**config.mk**
```make
export PLATFORM = asap7
export DESIGN_NAME = spi_frame_buffer_flat
export DESIGN_NICKNAME = d
export VERILOG_FILES = /design/src/rtl/spi_frame_buffer_if.sv /design/src/rtl/spi_frame_buffer.sv /design/src/flat_wrapper.sv
export SDC_FILE = /design/constraint.sdc
export NUM_CORES = 1
export LEC_CHECK = 0
export BUFFER_PORTS_ARGS = -buffer_cell BUFx2_ASAP7_75t_R
export CELL_PAD_IN_SITES_DETAIL_PLACEMENT = 0
export CELL_PAD_IN_SITES_GLOBAL_PLACEMENT = 1
export CORE_MARGIN = 2
export CORE_UTILIZATION = 46
export CORNER = WC
export CTS_CLUSTER_SIZE = 10
export DETAILED_ROUTE_END_ITERATION = 7
export PLACE_DENSITY_LB_ADDON = 0.1
export SYNTH_ARGS = -nofsm -noshare
export SYNTH_HDL_FRONTEND = slang
export SYNTH_SLANG_ARGS = --single-unit
```
**constraint.sdc**
```tcl
# times in ps, capacitances in fF
create_clock -name sys_clk -period 520 [get_ports sys_clk]
set_input_delay 26 -clock sys_clk [delete_from_list [all_inputs] [get_ports sys_clk]]
set_output_delay 26 -clock sys_clk [all_outputs]
set_load 0.5 [all_outputs]
```
**src/rtl/spi_frame_buffer_if.sv**
```systemverilog
// spi_frame_buffer_if: groups the SPI pins, the reply-word handshake and the captured-frame outputs.
// Latency: none; this is wiring only.
// Backpressure: none; slave = frame buffer side, master = pin driver / command decoder side.
interface spi_frame_buffer_if #(
   parameter int WORD_WIDTH = 8,
   parameter int DEPTH      = 4,
   parameter int CNT_WIDTH  = $clog2(DEPTH + 1)
) ();
   logic                          spi_sclk;
   logic                          spi_cs_n;
   logic                          spi_mosi;
   logic                          spi_miso;
   logic [WORD_WIDTH-1:0]         tx_word;
   logic                          tx_load;
   logic [DEPTH*WORD_WIDTH-1:0]   rx_flat;
   logic [CNT_WIDTH-1:0]          rx_count;
   logic                          word_valid;
   logic                          frame_active;
   logic                          frame_done;
   logic                          overflow;

   modport slave (
      input  spi_sclk, spi_cs_n, spi_mosi, tx_word,
      output spi_miso, tx_load, rx_flat, rx_count, word_valid,
             frame_active, frame_done, overflow
   );

   modport master (
      output spi_sclk, spi_cs_n, spi_mosi, tx_word,
      input  spi_miso, tx_load, rx_flat, rx_count, word_valid,
             frame_active, frame_done, overflow
   );
endinterface

```
**src/rtl/spi_frame_buffer.sv**
```systemverilog
// spi_frame_buffer: SPI mode-0 slave capturing one chip-select frame of words into a register array.
// Latency: 3 sys_clk cycles from an SPI pin change to its effect; MISO reply word loaded on tx_load.
// Backpressure: none; tx_word must be valid whenever tx_load pulses. SPI_FRAME_BUFFER_ECHO_EN echoes MOSI.
module spi_frame_buffer #(
   parameter int WORD_WIDTH = 8,
   parameter int DEPTH      = 4,
   parameter int CNT_WIDTH  = $clog2(DEPTH + 1)
) (
   input logic               sys_clk,
   input logic               reset,
   spi_frame_buffer_if.slave bus
);
   localparam int                    BIT_WIDTH = $clog2(WORD_WIDTH);
   localparam logic [BIT_WIDTH-1:0]  LAST_BIT  = BIT_WIDTH'(WORD_WIDTH - 1);
   localparam logic [CNT_WIDTH-1:0]  FULL      = CNT_WIDTH'(DEPTH);

   typedef enum logic [1:0] {
      WAIT_IDLE = 2'd0,
      IDLE      = 2'd1,
      ACTIVE    = 2'd2
   } state_t;

   state_t state, next_state;

   // Bit 1 is the synchronised value, bit 2 its delayed copy for edge detection.
   logic [2:0] sclk_sync;
   logic [2:0] cs_sync;
   logic [1:0] mosi_sync;
   // Counts edges since reset so the synchronisers hold real pin samples, not reset values.
   logic [1:0] sync_warm;
   logic       sync_ready;

   logic sclk_rise, sclk_fall, cs_rise, cs_fall, mosi_bit;

   logic start_frame, bit_in, bit_out, end_frame;

   logic [BIT_WIDTH-1:0]          bit_cnt;
   logic [WORD_WIDTH-2:0]         rx_shift;
   logic [WORD_WIDTH-1:0]         new_word;
   logic [WORD_WIDTH-1:0]         tx_shift;
   logic [WORD_WIDTH-1:0]         rx_mem [DEPTH];
   logic [CNT_WIDTH-1:0]          rx_count_q;
   logic                          word_valid_q;
   logic                          frame_done_q;
   logic                          overflow_q;
   logic                          tx_load_q;
   logic [DEPTH*WORD_WIDTH-1:0]   rx_flat_w;
   logic [WORD_WIDTH-1:0]         tx_first;
   logic [WORD_WIDTH-1:0]         tx_reload;

`ifdef SPI_FRAME_BUFFER_ECHO_EN
   // Loopback: reply with the word received just before, zero for the first word.
   localparam logic LOAD_PULSE = 1'b0;
   assign tx_first  = '0;
   assign tx_reload = new_word;
`else
   localparam logic LOAD_PULSE = 1'b1;
   assign tx_first  = bus.tx_word;
   assign tx_reload = bus.tx_word;
`endif

   assign sync_ready = (sync_warm == 2'd3);
   assign sclk_rise  = sclk_sync[1] & ~sclk_sync[2];
   assign sclk_fall  = ~sclk_sync[1] & sclk_sync[2];
   assign cs_rise    = cs_sync[1] & ~cs_sync[2];
   assign cs_fall    = ~cs_sync[1] & cs_sync[2];
   assign mosi_bit   = mosi_sync[1];
   assign new_word   = {rx_shift, mosi_bit};

   // Bring the asynchronous SPI pins into the sys_clk domain.
   always_ff @(posedge sys_clk or posedge reset) begin
      if (reset) begin
         sclk_sync <= 3'b000;
         cs_sync   <= 3'b111;
         mosi_sync <= 2'b00;
         sync_warm <= 2'd0;
      end else begin
         sclk_sync <= {sclk_sync[1:0], bus.spi_sclk};
         cs_sync   <= {cs_sync[1:0], bus.spi_cs_n};
         mosi_sync <= {mosi_sync[0], bus.spi_mosi};
         if (!sync_ready) begin
            sync_warm <= sync_warm + 2'd1;
         end
      end
   end

   // FSM state register.
   always_ff @(posedge sys_clk or posedge reset) begin
      if (reset) begin
         state <= WAIT_IDLE;
      end else begin
         state <= next_state;
      end
   end

   // Next state and per-cycle datapath commands.
   always_comb begin
      next_state  = state;
      start_frame = 1'b0;
      bit_in      = 1'b0;
      bit_out     = 1'b0;
      end_frame   = 1'b0;
      case (state)
         WAIT_IDLE: begin
            // Leave only once a genuine deselected level has been observed.
            if (sync_ready && cs_sync[1]) begin
               next_state = IDLE;
            end
         end
         IDLE: begin
            if (cs_fall) begin
               next_state  = ACTIVE;
               start_frame = 1'b1;
            end
         end
         ACTIVE: begin
            bit_in  = sclk_rise;
            bit_out = sclk_fall;
            if (cs_rise) begin
               next_state = IDLE;
               end_frame  = 1'b1;
            end
         end
         default: next_state = WAIT_IDLE;
      endcase
   end

   // Shift registers, word storage, counters and status strobes.
   always_ff @(posedge sys_clk or posedge reset) begin
      if (reset) begin
         bit_cnt      <= '0;
         rx_shift     <= '0;
         tx_shift     <= '0;
         rx_count_q   <= '0;
         word_valid_q <= 1'b0;
         frame_done_q <= 1'b0;
         overflow_q   <= 1'b0;
         tx_load_q    <= 1'b0;
         for (int i = 0; i < DEPTH; i++) begin
            rx_mem[i] <= '0;
         end
      end else begin
         word_valid_q <= 1'b0;
         frame_done_q <= 1'b0;
         tx_load_q    <= 1'b0;

         if (start_frame) begin
            rx_count_q <= '0;
            overflow_q <= 1'b0;
            bit_cnt    <= '0;
            tx_shift   <= tx_first;
            tx_load_q  <= LOAD_PULSE;
         end

         if (bit_in) begin
            rx_shift <= new_word[WORD_WIDTH-2:0];
            if (bit_cnt == LAST_BIT) begin
               bit_cnt      <= '0;
               word_valid_q <= 1'b1;
               tx_shift     <= tx_reload;
               tx_load_q    <= LOAD_PULSE;
               if (rx_count_q != FULL) begin
                  for (int i = 0; i < DEPTH; i++) begin
                     if (rx_count_q == CNT_WIDTH'(i)) begin
                        rx_mem[i] <= new_word;
                     end
                  end
                  rx_count_q <= rx_count_q + CNT_WIDTH'(1);
               end else begin
                  overflow_q <= 1'b1;
               end
            end else begin
               bit_cnt <= bit_cnt + BIT_WIDTH'(1);
            end
         end

         // Hold a freshly loaded MSB through the first rising edge of a word.
         if (bit_out && (bit_cnt != '0)) begin
            tx_shift <= {tx_shift[WORD_WIDTH-2:0], 1'b0};
         end

         // Frame end drops any partial word; a word completing this cycle is already stored.
         if (end_frame) begin
            frame_done_q <= 1'b1;
            bit_cnt      <= '0;
         end
      end
   end

   for (genvar g = 0; g < DEPTH; g++) begin : g_flat
      assign rx_flat_w[g*WORD_WIDTH +: WORD_WIDTH] = rx_mem[g];
   end

   assign bus.rx_flat      = rx_flat_w;
   assign bus.rx_count     = rx_count_q;
   assign bus.word_valid   = word_valid_q;
   assign bus.frame_done   = frame_done_q;
   assign bus.overflow     = overflow_q;
   assign bus.tx_load      = tx_load_q;
   assign bus.frame_active = (state == ACTIVE);
   assign bus.spi_miso     = (state == ACTIVE) & tx_shift[WORD_WIDTH-1];

endmodule

```
**src/flat_wrapper.sv**
```systemverilog
// flat-port wrapper written by rule: the top's interface ports become plain ports
module spi_frame_buffer_flat 
#(
   parameter int WORD_WIDTH = 8,
   parameter int DEPTH      = 4,
   parameter int CNT_WIDTH  = $clog2(DEPTH + 1)
)
  (sys_clk, reset, bus_spi_sclk, bus_spi_cs_n, bus_spi_mosi, bus_tx_word, bus_spi_miso, bus_tx_load, bus_rx_flat, bus_rx_count, bus_word_valid, bus_frame_active, bus_frame_done, bus_overflow);
  spi_frame_buffer_if #(.WORD_WIDTH(WORD_WIDTH), .DEPTH(DEPTH), .CNT_WIDTH(CNT_WIDTH)) bus_i ();
  input logic sys_clk;
  input logic reset;
  input wire logic [$bits(bus_i.spi_sclk)-1:0] bus_spi_sclk;
  input wire logic [$bits(bus_i.spi_cs_n)-1:0] bus_spi_cs_n;
  input wire logic [$bits(bus_i.spi_mosi)-1:0] bus_spi_mosi;
  input wire logic [$bits(bus_i.tx_word)-1:0] bus_tx_word;
  output wire logic [$bits(bus_i.spi_miso)-1:0] bus_spi_miso;
  output wire logic [$bits(bus_i.tx_load)-1:0] bus_tx_load;
  output wire logic [$bits(bus_i.rx_flat)-1:0] bus_rx_flat;
  output wire logic [$bits(bus_i.rx_count)-1:0] bus_rx_count;
  output wire logic [$bits(bus_i.word_valid)-1:0] bus_word_valid;
  output wire logic [$bits(bus_i.frame_active)-1:0] bus_frame_active;
  output wire logic [$bits(bus_i.frame_done)-1:0] bus_frame_done;
  output wire logic [$bits(bus_i.overflow)-1:0] bus_overflow;
  assign bus_i.spi_sclk = bus_spi_sclk;
  assign bus_i.spi_cs_n = bus_spi_cs_n;
  assign bus_i.spi_mosi = bus_spi_mosi;
  assign bus_i.tx_word = bus_tx_word;
  assign bus_spi_miso = bus_i.spi_miso;
  assign bus_tx_load = bus_i.tx_load;
  assign bus_rx_flat = bus_i.rx_flat;
  assign bus_rx_count = bus_i.rx_count;
  assign bus_word_valid = bus_i.word_valid;
  assign bus_frame_active = bus_i.frame_active;
  assign bus_frame_done = bus_i.frame_done;
  assign bus_overflow = bus_i.overflow;
  spi_frame_buffer #(.WORD_WIDTH(WORD_WIDTH), .DEPTH(DEPTH), .CNT_WIDTH(CNT_WIDTH)) u_core (.sys_clk(sys_clk), .reset(reset), .bus(bus_i));
endmodule
```
==> parameters.txt, run 1 <==
Parameter                              Value

Run status
  Outcome ... complete, no violations

Clock tree
  Buffer depth of the longest clock path ... 2
  # clock sinks ... 69
  Number of hold-repair buffers added at the cts stage ... 28
  Maximum level of the CTS H-tree ... 3
  CTS resizes ... 0
  Number of buffers created by CTS ... 9
  Source-to-sink clock delay at the later pin of the worst-skew pair ... 95 ps
  Clock transition at the registers of the reported paths ... 54 ps
  Buffer count from post-CTS setup fixing ... 0
  CTS root buf ... BUFx2_ASAP7_75t_R
  CTS tree ... done

Cells and area
  Most common cell after layout, fill and taps aside ... BUFx2_ASAP7_75t_R
  Layout cell share with drive strength beyond 1 ... 35.70%
  Synthesis-to-layout area growth ... 24.50%
  Antenna diode count ... 0
  Layout Cell Area excl Fill ... 56.60 sq um
  Net count reported at finish ... 459
  Highest-count cells in the layout ignoring fill and taps ... BUFx2_ASAP7_75t_R, DFFASRHQNx1_ASAP7_75t_R, TIEHIx1_ASAP7_75t_R, INVx1_ASAP7_75t_R, OA21x2_ASAP7_75t_R

Timing
  Final number of setup-violating endpoints ... 0
  Min Hold Slack ... 12.13 ps
  Max-Slew Margin vs Limit ... 27.13%
  Worst-Margin Slew ... 233.2 ps
  Max Slew Vio Count ... 0
  Tcrit/Tclk final ... 93.80%
  Setup clock skew after layout ... 10.13 ps
  Top achievable clock speed ... 2050 MHz
  Setup TNS Final ... 0 ps
  RSZ-0062 raised after global routing ... false
  Final hold violation count ... 0
  Final WS setup ... 32.22 ps
  Minimum clock period ... 487.8 ps

Worst setup path
  Nature of the critical path endpoint ... flip-flop
  Arrival time of data at the critical path endpoint ... 556 ps
  Critical path fanouts, max ... 16
  Worst path top cell family by delay ... simple AND/OR/NAND/NOR gates
  Startpoint type of the worst setup path ... flip-flop
  Launch point of the critical path ... u_core.bit_cnt[2]
  Buffer and inverter count on the worst path ... 2
  Master of the slowest instance on the critical path ... DFFASRHQNx1_ASAP7_75t_R
  Type of the worst setup path ... flip-flop to flip-flop
  Series of cell instances along the critical path ... OR3x1 > OR5x1 > INVx4 > AND4x1 > BUFx3 > OA21x2
  Startpoint of the worst-slack reg-to-reg timing path ... u_core.bit_cnt[2]
  Critical path's largest stage delay ... 121 ps
  Data required, critical path ... 589 ps

Route
  Wire per inst ... 1.618 um
  Detail-routed via count per cell ... 5.786
  Number of iterations in the first detailed-routing pass ... 3
  Antenna Nets Post-Route ... 0
  Total wire length after detailed routing ... 846 um
  Total via count after detailed routing ... 3,026
  Initial DRC count ... 80
  Drc violations ... 0

GRT
  Total Routing Usage GR ... 5.460%
  Leftover overflow at the end of global routing ... 0
  First-pass GRT wire length ... 1379 um
  Maximum number of pins on one net before global-route repair ... 52
  Vias in the first global route ... 2,833

Floorplanning
  Die Footprint ... 194.4 sq um
  Die span in x ... 13.94 um
  Core ar. ... 96.05 sq um
  Height of the chip ... 13.94 um
  I/O pin count ... 54
  Starting Density ... 47.33%
  Cell Rows ... 36

Synth
  Cell variety after synth ... 24
  Part of the Yosys area used for sequential elements ... 57.54%
  Yosys Warn Count ... 1
  Mapped Avg Cell Area ... 0.1536 sq um
  Cells after Synth ... 296
  Post-synthesis instance area ... 45.46 sq um
  Number of storage elements in the synthesis netlist ... 69

Power
  Design Power ... 0.2561 mW
  Static leakage power ... 596.0 nW
  Highest ir drop seen on vdd ... 1.431 mV
  Ratio of total power to cell area ... 4525 nW/um^2

Min path
  Start point of the worst min-delay path ... bus_tx_word[1]
  Path type of the worst min-delay path ... primary input to flip-flop

Placed design
  Weighted congestion reported at the end of routability-driven placement ... 0.5331
  Worst setup timing slack at the placement stage ... 44.86 ps
  Count of port buffers added during placement ... 53
  Area post-placement ... 52.69 sq um
  Dpl hpwl ... 614.3 um

Flow run
  Maxcap violations ... 0
[worst register-to-register path, stage by stage, from the launching register on]
cell                     delay (ps)
DFFASRHQNx1_ASAP7_75t_R         121
OR3x1_ASAP7_75t_R                52
OR5x1_ASAP7_75t_R                98
INVx4_ASAP7_75t_R                33
AND4x1_ASAP7_75t_R               51
BUFx3_ASAP7_75t_R                55
OA21x2_ASAP7_75t_R               51
[cell type report]
cell class,count,area [sq um]
clock inverters,3,0.2770
multi-input cells,143,14.06
inverters,63,2.843
well taps,72,2.100
flip-flops and latches,69,26.16
tie cells,69,3.018
repair buffers,91,6.707
clock buffers,13,1.443
fillers,542,39.45
[metal layers]
layer,wire (um),global-route usage (%)
M2,325,11.47
M3,432,11.02
M4,57,2.335
M5,31,1.850
M6,0,0
M7,0,0
[final timing paths]
path	end	slack (ps)	cells past startpoint
max	u_core.bus.rx_flat[23]	32	6
min	u_core.tx_shift[1]	12	4
max reg2reg	u_core.bus.rx_flat[23]	32	6
min reg2reg	u_core.mosi_sync[1]	66	1
max in group asynchronous	u_core.rx_shift[4]	335	5
min in group asynchronous	u_core.state[1]	29	4
[registers in the layout (all words and copies together), names as in the netlist]
register,flops
u_core.bus.word_valid,1
u_core.bus.rx_count,3
u_core.sync_warm,2
u_core.bit_cnt,3
u_core.cs_sync,3
u_core.bus.rx_flat,32
u_core.sclk_sync,3
u_core.tx_shift,8
u_core.mosi_sync,2
u_core.bus.frame_done,1
u_core.state,2
u_core.rx_shift,7
u_core.bus.overflow,1
u_core.bus.tx_load,1
[cell usage after synthesis]
cell type | count | area share, %
AND4x1_ASAP7_75t_R | 6 | 1.3
INVx1_ASAP7_75t_R | 61 | 5.9
OA21x2_ASAP7_75t_R | 38 | 8.5
OR2x2_ASAP7_75t_R | 1 | 0.19
BUFx2_ASAP7_75t_R | 12 | 1.9
AO21x1_ASAP7_75t_R | 10 | 1.9
OR5x1_ASAP7_75t_R | 2 | 0.51
NAND2x1_ASAP7_75t_R | 35 | 6.7
AO221x1_ASAP7_75t_R | 7 | 2.2
OR3x1_ASAP7_75t_R | 2 | 0.38
AND2x2_ASAP7_75t_R | 11 | 2.1
INVx4_ASAP7_75t_R | 1 | 0.19
AOI21x1_ASAP7_75t_R | 7 | 1.8
OAI21x1_ASAP7_75t_R | 4 | 1.0
OR4x1_ASAP7_75t_R | 3 | 0.67
TIEHIx1_ASAP7_75t_R | 1 | 0.096
INVx2_ASAP7_75t_R | 1 | 0.13
BUFx12f_ASAP7_75t_R | 3 | 1.7
DFFASRHQNx1_ASAP7_75t_R | 69 | 58
AO22x1_ASAP7_75t_R | 1 | 0.29
AND3x1_ASAP7_75t_R | 14 | 2.7
OA211x2_ASAP7_75t_R | 1 | 0.26
BUFx6f_ASAP7_75t_R | 5 | 1.6
NOR2x1_ASAP7_75t_R | 1 | 0.19
[kinds of logic (layout without fill, tap and decap cells)]
logic type / after synthesis / in the layout / share of synthesized area (%)
buffers and inverters: 83 / 170 / 11.45
AND/OR/NAND/NOR: 75 / 75 / 14.85
flip-flops: 69 / 69 / 57.54
AO/OA/AOI/OAI: 68 / 68 / 16.07
other: 1 / 69 / 0.09622
[per-stage QoR]
stage          cells  utilization [%]
2_1_floorplan    364                -
3_3_place_gp     477            54.86
3_5_place_dp     477            54.86
4_1_cts          521            58.77
5_1_grt          523            58.93
6_report         523            58.93
[power breakdown]
part           internal, mW  leakage (nW)  switching, mW  total [mW]
Sequential            0.105           142         0.0219       0.127
Combinational        0.0218           425         0.0220      0.0442
Clock                0.0403          29.1         0.0441      0.0844
Total                 0.167           596         0.0880       0.256
(Power assumes the default switching activity.)
==> run 2: changes to the inputs <==
--- a/config.mk
+++ b/config.mk
@@ -8,12 +8,13 @@
 export BUFFER_PORTS_ARGS = -buffer_cell BUFx2_ASAP7_75t_R
 export CELL_PAD_IN_SITES_DETAIL_PLACEMENT = 0
 export CELL_PAD_IN_SITES_GLOBAL_PLACEMENT = 1
+export CORE_ASPECT_RATIO = 0.8
 export CORE_MARGIN = 2
 export CORE_UTILIZATION = 46
 export CORNER = WC
 export CTS_CLUSTER_SIZE = 10
 export DETAILED_ROUTE_END_ITERATION = 7
-export PLACE_DENSITY_LB_ADDON = 0.1
+export PLACE_DENSITY = 0.93
 export SYNTH_ARGS = -nofsm -noshare
 export SYNTH_HDL_FRONTEND = slang
 export SYNTH_SLANG_ARGS = --single-unit
==> parameters.txt, run 2 (synthesized netlist as in run 1, its figures left out) <==
Parameter                              Value

Run status
  Outcome ... complete, no violations

Power
  Ratio of total power to cell area ... 4552 nW/um^2
  Static leakage power ... 589.9 nW
  Highest ir drop seen on vdd ... 1.950 mV

Timing
  Tcrit/Tclk final ... 93.85%
  RSZ-0062 raised after global routing ... false
  Top achievable clock speed ... 2049 MHz
  Worst-Margin Slew ... 231.2 ps
  Max-Slew Margin vs Limit ... 27.75%
  Setup TNS Final ... 0 ps
  Final hold violation count ... 0
  Final number of setup-violating endpoints ... 0
  Max Slew Vio Count ... 0
  Setup clock skew after layout ... 6.466 ps
  Minimum clock period ... 488.0 ps

Route
  Wire per inst ... 1.659 um
  Drc violations ... 0
  M3 WL post-DR ... 393 um
  Initial DRC count ... 112
  Total wire length after detailed routing ... 848 um
  M4 WL post-DR ... 100 um
  Wire length on M2 ... 333 um
  Total via count after detailed routing ... 3,052
  Detail-routed via count per cell ... 5.973
  Antenna Nets Post-Route ... 0
  Number of iterations in the first detailed-routing pass ... 4

Worst setup path
  Arrival time of data at the critical path endpoint ... 550 ps
  Startpoint of the worst-slack reg-to-reg timing path ... u_core.bit_cnt[2]
  Buffer and inverter count on the worst path ... 2
  Master of the slowest instance on the critical path ... OR5x1_ASAP7_75t_R
  Type of the worst setup path ... flip-flop to flip-flop
  Worst path top cell family by delay ... simple AND/OR/NAND/NOR gates
  Series of cell instances along the critical path ... OR3x1 > OR5x1 > INVx4 > AND4x1 > BUFx2 > OA21x2
  Launch point of the critical path ... u_core.bit_cnt[2]
  Data required, critical path ... 582 ps
  Critical path fanouts, max ... 16
  Startpoint type of the worst setup path ... flip-flop
  Nature of the critical path endpoint ... flip-flop
  Critical path's largest stage delay ... 102 ps

Cells and area
  Flip-flop count of the largest register after layout ... 32
  Layout cell share with drive strength beyond 1 ... 35.12%
  Highest-count cells in the layout ignoring fill and taps ... BUFx2_ASAP7_75t_R, DFFASRHQNx1_ASAP7_75t_R, TIEHIx1_ASAP7_75t_R, INVx1_ASAP7_75t_R, OA21x2_ASAP7_75t_R
  Antenna diode count ... 0
  Most common cell after layout, fill and taps aside ... BUFx2_ASAP7_75t_R
  Synthesis-to-layout area growth ... 23.22%
  Post-route insts no fill ... 511
  Net count reported at finish ... 455

Floorplanning
  Cell Rows ... 32
  Core ar. ... 95.18 sq um
  I/O pin count ... 54
  Starting Density ... 47.76%
  Height of the chip ... 12.89 um
  Die Footprint ... 194.8 sq um
  Die span in x ... 15.11 um

Placed design
  Count of port buffers added during placement ... 53
  Weighted congestion reported at the end of routability-driven placement ... 0.5477
  Placed Cells incl. Taps ... 470
  Dpl hpwl ... 618.6 um

GRT
  Maximum number of pins on one net before global-route repair ... 51
  First-pass GRT wire length ... 1377 um
  Total Routing Usage GR ... 5.453%
  Leftover overflow at the end of global routing ... 0
  Vias in the first global route ... 2,680

Min path
  Path type of the worst min-delay path ... primary input to flip-flop
  Start point of the worst min-delay path ... bus_spi_sclk

Clock tree
  CTS tree ... done
  CTS resizes ... 0
  Number of buffers created by CTS ... 9
  Buffer count from post-CTS setup fixing ... 0
  Buffer depth of the longest clock path ... 2
  # clock sinks ... 69
  CTS root buf ... BUFx4_ASAP7_75t_R
  Maximum level of the CTS H-tree ... 3
  Clock transition at the registers of the reported paths ... 35 ps
  Source-to-sink clock delay at the later pin of the worst-skew pair ... 91 ps

Flow run
  Maxcap violations ... 0
[run 2: changes by cell type in the layout (fill, tap and decap cells not counted)]
cell and change:
BUFx4_ASAP7_75t_R +9, BUFx10_ASAP7_75t_R -2, INVx3_ASAP7_75t_R +3, BUFx2_ASAP7_75t_R -11
INVx5_ASAP7_75t_R -1, BUFx3_ASAP7_75t_R -2
[run 2: layout make-up]
type                    count  area (sq um)
clock buffers              11         1.298
clock inverters             5        0.3937
fillers                   462         39.16
inverters                  63         2.843
multi-input cells         143         14.06
flip-flops and latches     69         26.16
well taps                  64         1.866
tie cells                  69         3.018
repair buffers             87         6.386
[run 2: worst register-to-register path, stage by stage, from the launching register on]
cell                     delay [ps]
DFFASRHQNx1_ASAP7_75t_R         100
OR3x1_ASAP7_75t_R                48
OR5x1_ASAP7_75t_R               102
INVx4_ASAP7_75t_R                35
AND4x1_ASAP7_75t_R               51
BUFx2_ASAP7_75t_R                68
OA21x2_ASAP7_75t_R               55
[run 2: timing repair]
action	4_1_cts	5_1_grt
endpoints found under the hold margin	57	0
hold buffers	25	0
setup endpoints to repair	0	0
[run 2: power breakdown]
part	total, mW	internal, mW	leakage (nW)	switching (mW)
Sequential	0.128	0.106	142	0.0220
Clock	0.0833	0.0391	28.4	0.0442
Combinational	0.0437	0.0214	420	0.0218
Total	0.255	0.166	590	0.0879
[run 2: worst paths after layout]
check / depth (start not counted) / end / slack (ps)
setup reg to reg: 6 / u_core.bus.rx_flat[19] / 32
hold / removal: 4 / u_core.sclk_sync[0] / 10
max in group asynchronous: 4 / u_core.bus.rx_count[1] / 354
hold reg to reg: 1 / u_core.cs_sync[1] / 64
min in group asynchronous: 3 / u_core.state[1] / 14
setup / recovery: 6 / u_core.bus.rx_flat[19] / 32
[run 2: metrics by stage]
step | total power [mW] | setup slack [ps] | util [%] | instance area [sq um] | hold WS (ps)
after floorplan | 0.1658 | 52.08 | - | 48.43 | 7.143
after global placement | 0.1706 | 52.86 | 55.16 | 52.50 | 32.86
after detailed placement | 0.1713 | 38.08 | 55.16 | 52.50 | 32.95
after CTS | 0.2556 | 31.07 | 58.85 | 56.02 | 7.580
after global routing | 0.2647 | 16.41 | 58.85 | 56.02 | 6.182
final | 0.2550 | 31.96 | 58.85 | 56.02 | 9.826
[run 2: per-layer routing]
layer | track usage (%) | vias up | share of wire (%)
M3 | 10.12 | 203 | 46
M4 | 2.608 | 36 | 12
M7 | 0 | - | 0
M6 | 0 | 0 | 0
M5 | 1.168 | 0 | 2.5
M2 | 12.83 | 1659 | 39
M1 | - | 1154 | -
==> run 3: changes to the inputs <==
--- a/config.mk
+++ b/config.mk
@@ -8,7 +8,7 @@
 export BUFFER_PORTS_ARGS = -buffer_cell BUFx2_ASAP7_75t_R
 export CELL_PAD_IN_SITES_DETAIL_PLACEMENT = 0
 export CELL_PAD_IN_SITES_GLOBAL_PLACEMENT = 1
-export CORE_ASPECT_RATIO = 0.8
+export CORE_ASPECT_RATIO = 1.1
 export CORE_MARGIN = 2
 export CORE_UTILIZATION = 46
 export CORNER = WC
==> parameters.txt, run 3 (synthesized netlist as in run 1, its figures left out) <==
Parameter                              Value

Power
  Ratio of total power to cell area ... 4237 nW/um^2
  Highest ir drop seen on vdd ... 1.572 mV
  Design Power ... 0.2379 mW
  Static leakage power ... 582.2 nW

Route
  Drc violations ... 0
  Antenna Nets Post-Route ... 0
  Total via count after detailed routing ... 3,009
  Initial DRC count ... 106
  Number of iterations in the first detailed-routing pass ... 4
  Total wire length after detailed routing ... 840 um
  Wire per inst ... 1.597 um
  Detail-routed via count per cell ... 5.721

GRT
  M3 usage ... 10.95%
  GR Util M4 ... 2.304%
  Maximum number of pins on one net before global-route repair ... 59
  Busiest metal layer after global routing ... M2
  Vias in the first global route ... 2,732
  GR Layer Usage M2 ... 11.28%
  Leftover overflow at the end of global routing ... 0
  Total Routing Usage GR ... 5.356%
  First-pass GRT wire length ... 1352 um

Timing
  Final hold violation count ... 0
  Max-Slew Margin vs Limit ... 17.45%
  Minimum clock period ... 485.4 ps
  Setup clock skew after layout ... 9.697 ps
  Setup TNS Final ... 0 ps
  Max Slew Vio Count ... 0
  Min Hold Slack ... 6.433 ps
  Final number of setup-violating endpoints ... 0
  Top achievable clock speed ... 2060 MHz
  Tcrit/Tclk final ... 93.34%
  Worst-Margin Slew ... 264.2 ps
  RSZ-0062 raised after global routing ... false

Placed design
  Dpl hpwl ... 617.9 um
  Count of port buffers added during placement ... 53
  Weighted congestion reported at the end of routability-driven placement ... 0.5328
  Area post-placement ... 52.84 sq um

Clock tree
  Source-to-sink clock delay at the later pin of the worst-skew pair ... 98 ps
  Clock transition at the registers of the reported paths ... 62 ps
  CTS root buf ... BUFx2_ASAP7_75t_R
  # clock sinks ... 69
  CTS tree ... done
  Number of buffers created by CTS ... 9
  Maximum level of the CTS H-tree ... 3
  CTS resizes ... 0
  Buffer depth of the longest clock path ... 2

Flow run
  Maxcap violations ... 0

Floorplanning
  Starting Density ... 47.16%
  Core ar. ... 96.40 sq um
  Die Footprint ... 194.4 sq um
  Cell Rows ... 38
  Height of the chip ... 14.43 um
  I/O pin count ... 54
  Die span in x ... 13.48 um

Cells and area
  Layout Cell Area excl Fill ... 56.15 sq um
  Layout cell share with drive strength beyond 1 ... 35.56%
  Synthesis-to-layout area growth ... 23.51%
  Net count reported at finish ... 458
  Core utilization of the finished layout ... 58.24%
  Antenna diode count ... 0
  Highest-count cells in the layout ignoring fill and taps ... BUFx2_ASAP7_75t_R, DFFASRHQNx1_ASAP7_75t_R, TIEHIx1_ASAP7_75t_R, INVx1_ASAP7_75t_R, OA21x2_ASAP7_75t_R
  Flip-flop count of the largest register after layout ... 32
  Most common cell after layout, fill and taps aside ... BUFx2_ASAP7_75t_R

Worst setup path
  Master of the slowest instance on the critical path ... DFFASRHQNx1_ASAP7_75t_R
  Critical path's largest stage delay ... 105 ps
  Arrival time of data at the critical path endpoint ... 555 ps
  Startpoint type of the worst setup path ... flip-flop
  Data required, critical path ... 590 ps
  Type of the worst setup path ... flip-flop to flip-flop
  Buffer and inverter count on the worst path ... 2
  Series of cell instances along the critical path ... OR3x1 > OR5x1 > INVx4 > AND4x1 > BUFx2 > OA21x2
  Worst path top cell family by delay ... simple AND/OR/NAND/NOR gates
  Critical path fanouts, max ... 16
  Nature of the critical path endpoint ... flip-flop

Min path
  Path type of the worst min-delay path ... primary input to asynchronous set/reset pin

Run status
  Outcome ... complete, no violations
run 3: final cells by class:
cell class              instances  area [sq um]
fillers                       507         40.26
repair buffers                 90         6.590
flip-flops and latches         69         26.16
multi-input cells             143         14.06
inverters                      63         2.843
clock buffers                   9        0.6561
tie cells                      69         3.018
well taps                      76         2.216
clock inverters                 7        0.6124
run 3: routing by layer:
metal / vias up / wire [um]
M4: 32 / 76
M2: 1666 / 310
M3: 151 / 427
M5: 0 / 24
M1: 1160 / -
M7: - / 0
M6: 0 / 0
run 3: final timing paths:
path / to / cells past startpoint / slack, ps / startpoint
worst max-delay path: u_core.bus.rx_flat[1] / 6 / 35 / u_core.bit_cnt[2]
max in group asynchronous: u_core.tx_shift[0] / 4 / 332 / reset
worst min-delay path: u_core.bus.rx_flat[16] / 3 / 6 / reset
worst max register to register: u_core.bus.rx_flat[1] / 6 / 35 / u_core.bit_cnt[2]
worst min register to register: u_core.cs_sync[1] / 1 / 59 / u_core.cs_sync[0]
min in group sys_clk: u_core.tx_shift[0] / 4 / 8 / bus_tx_word[0]
run 3: worst min-delay path: stages:
cell,delay (ps)
BUFx2_ASAP7_75t_R,23
BUFx2_ASAP7_75t_R,29
INVx3_ASAP7_75t_R,92
run 3: repair_timing:
item	4_1_cts	5_1_grt
hold buffers	28	0
hold endpoints to repair	65	0
setup endpoints to repair	0	0
setup buffers	0	0
run 3: stage by stage:
step | cells | worst slack (ps)
detailed placement | 482 | 48.28
global placement | 482 | 54.72
floorplan | 364 | 52.08
global route | 526 | 20.28
CTS | 526 | 38.67
finish | 526 | 34.64
run 3: power breakdown:
group          total [mW]  switching [mW]  internal, mW
registers           0.127          0.0215         0.105
clock network      0.0669          0.0473        0.0196
logic              0.0439          0.0219        0.0216
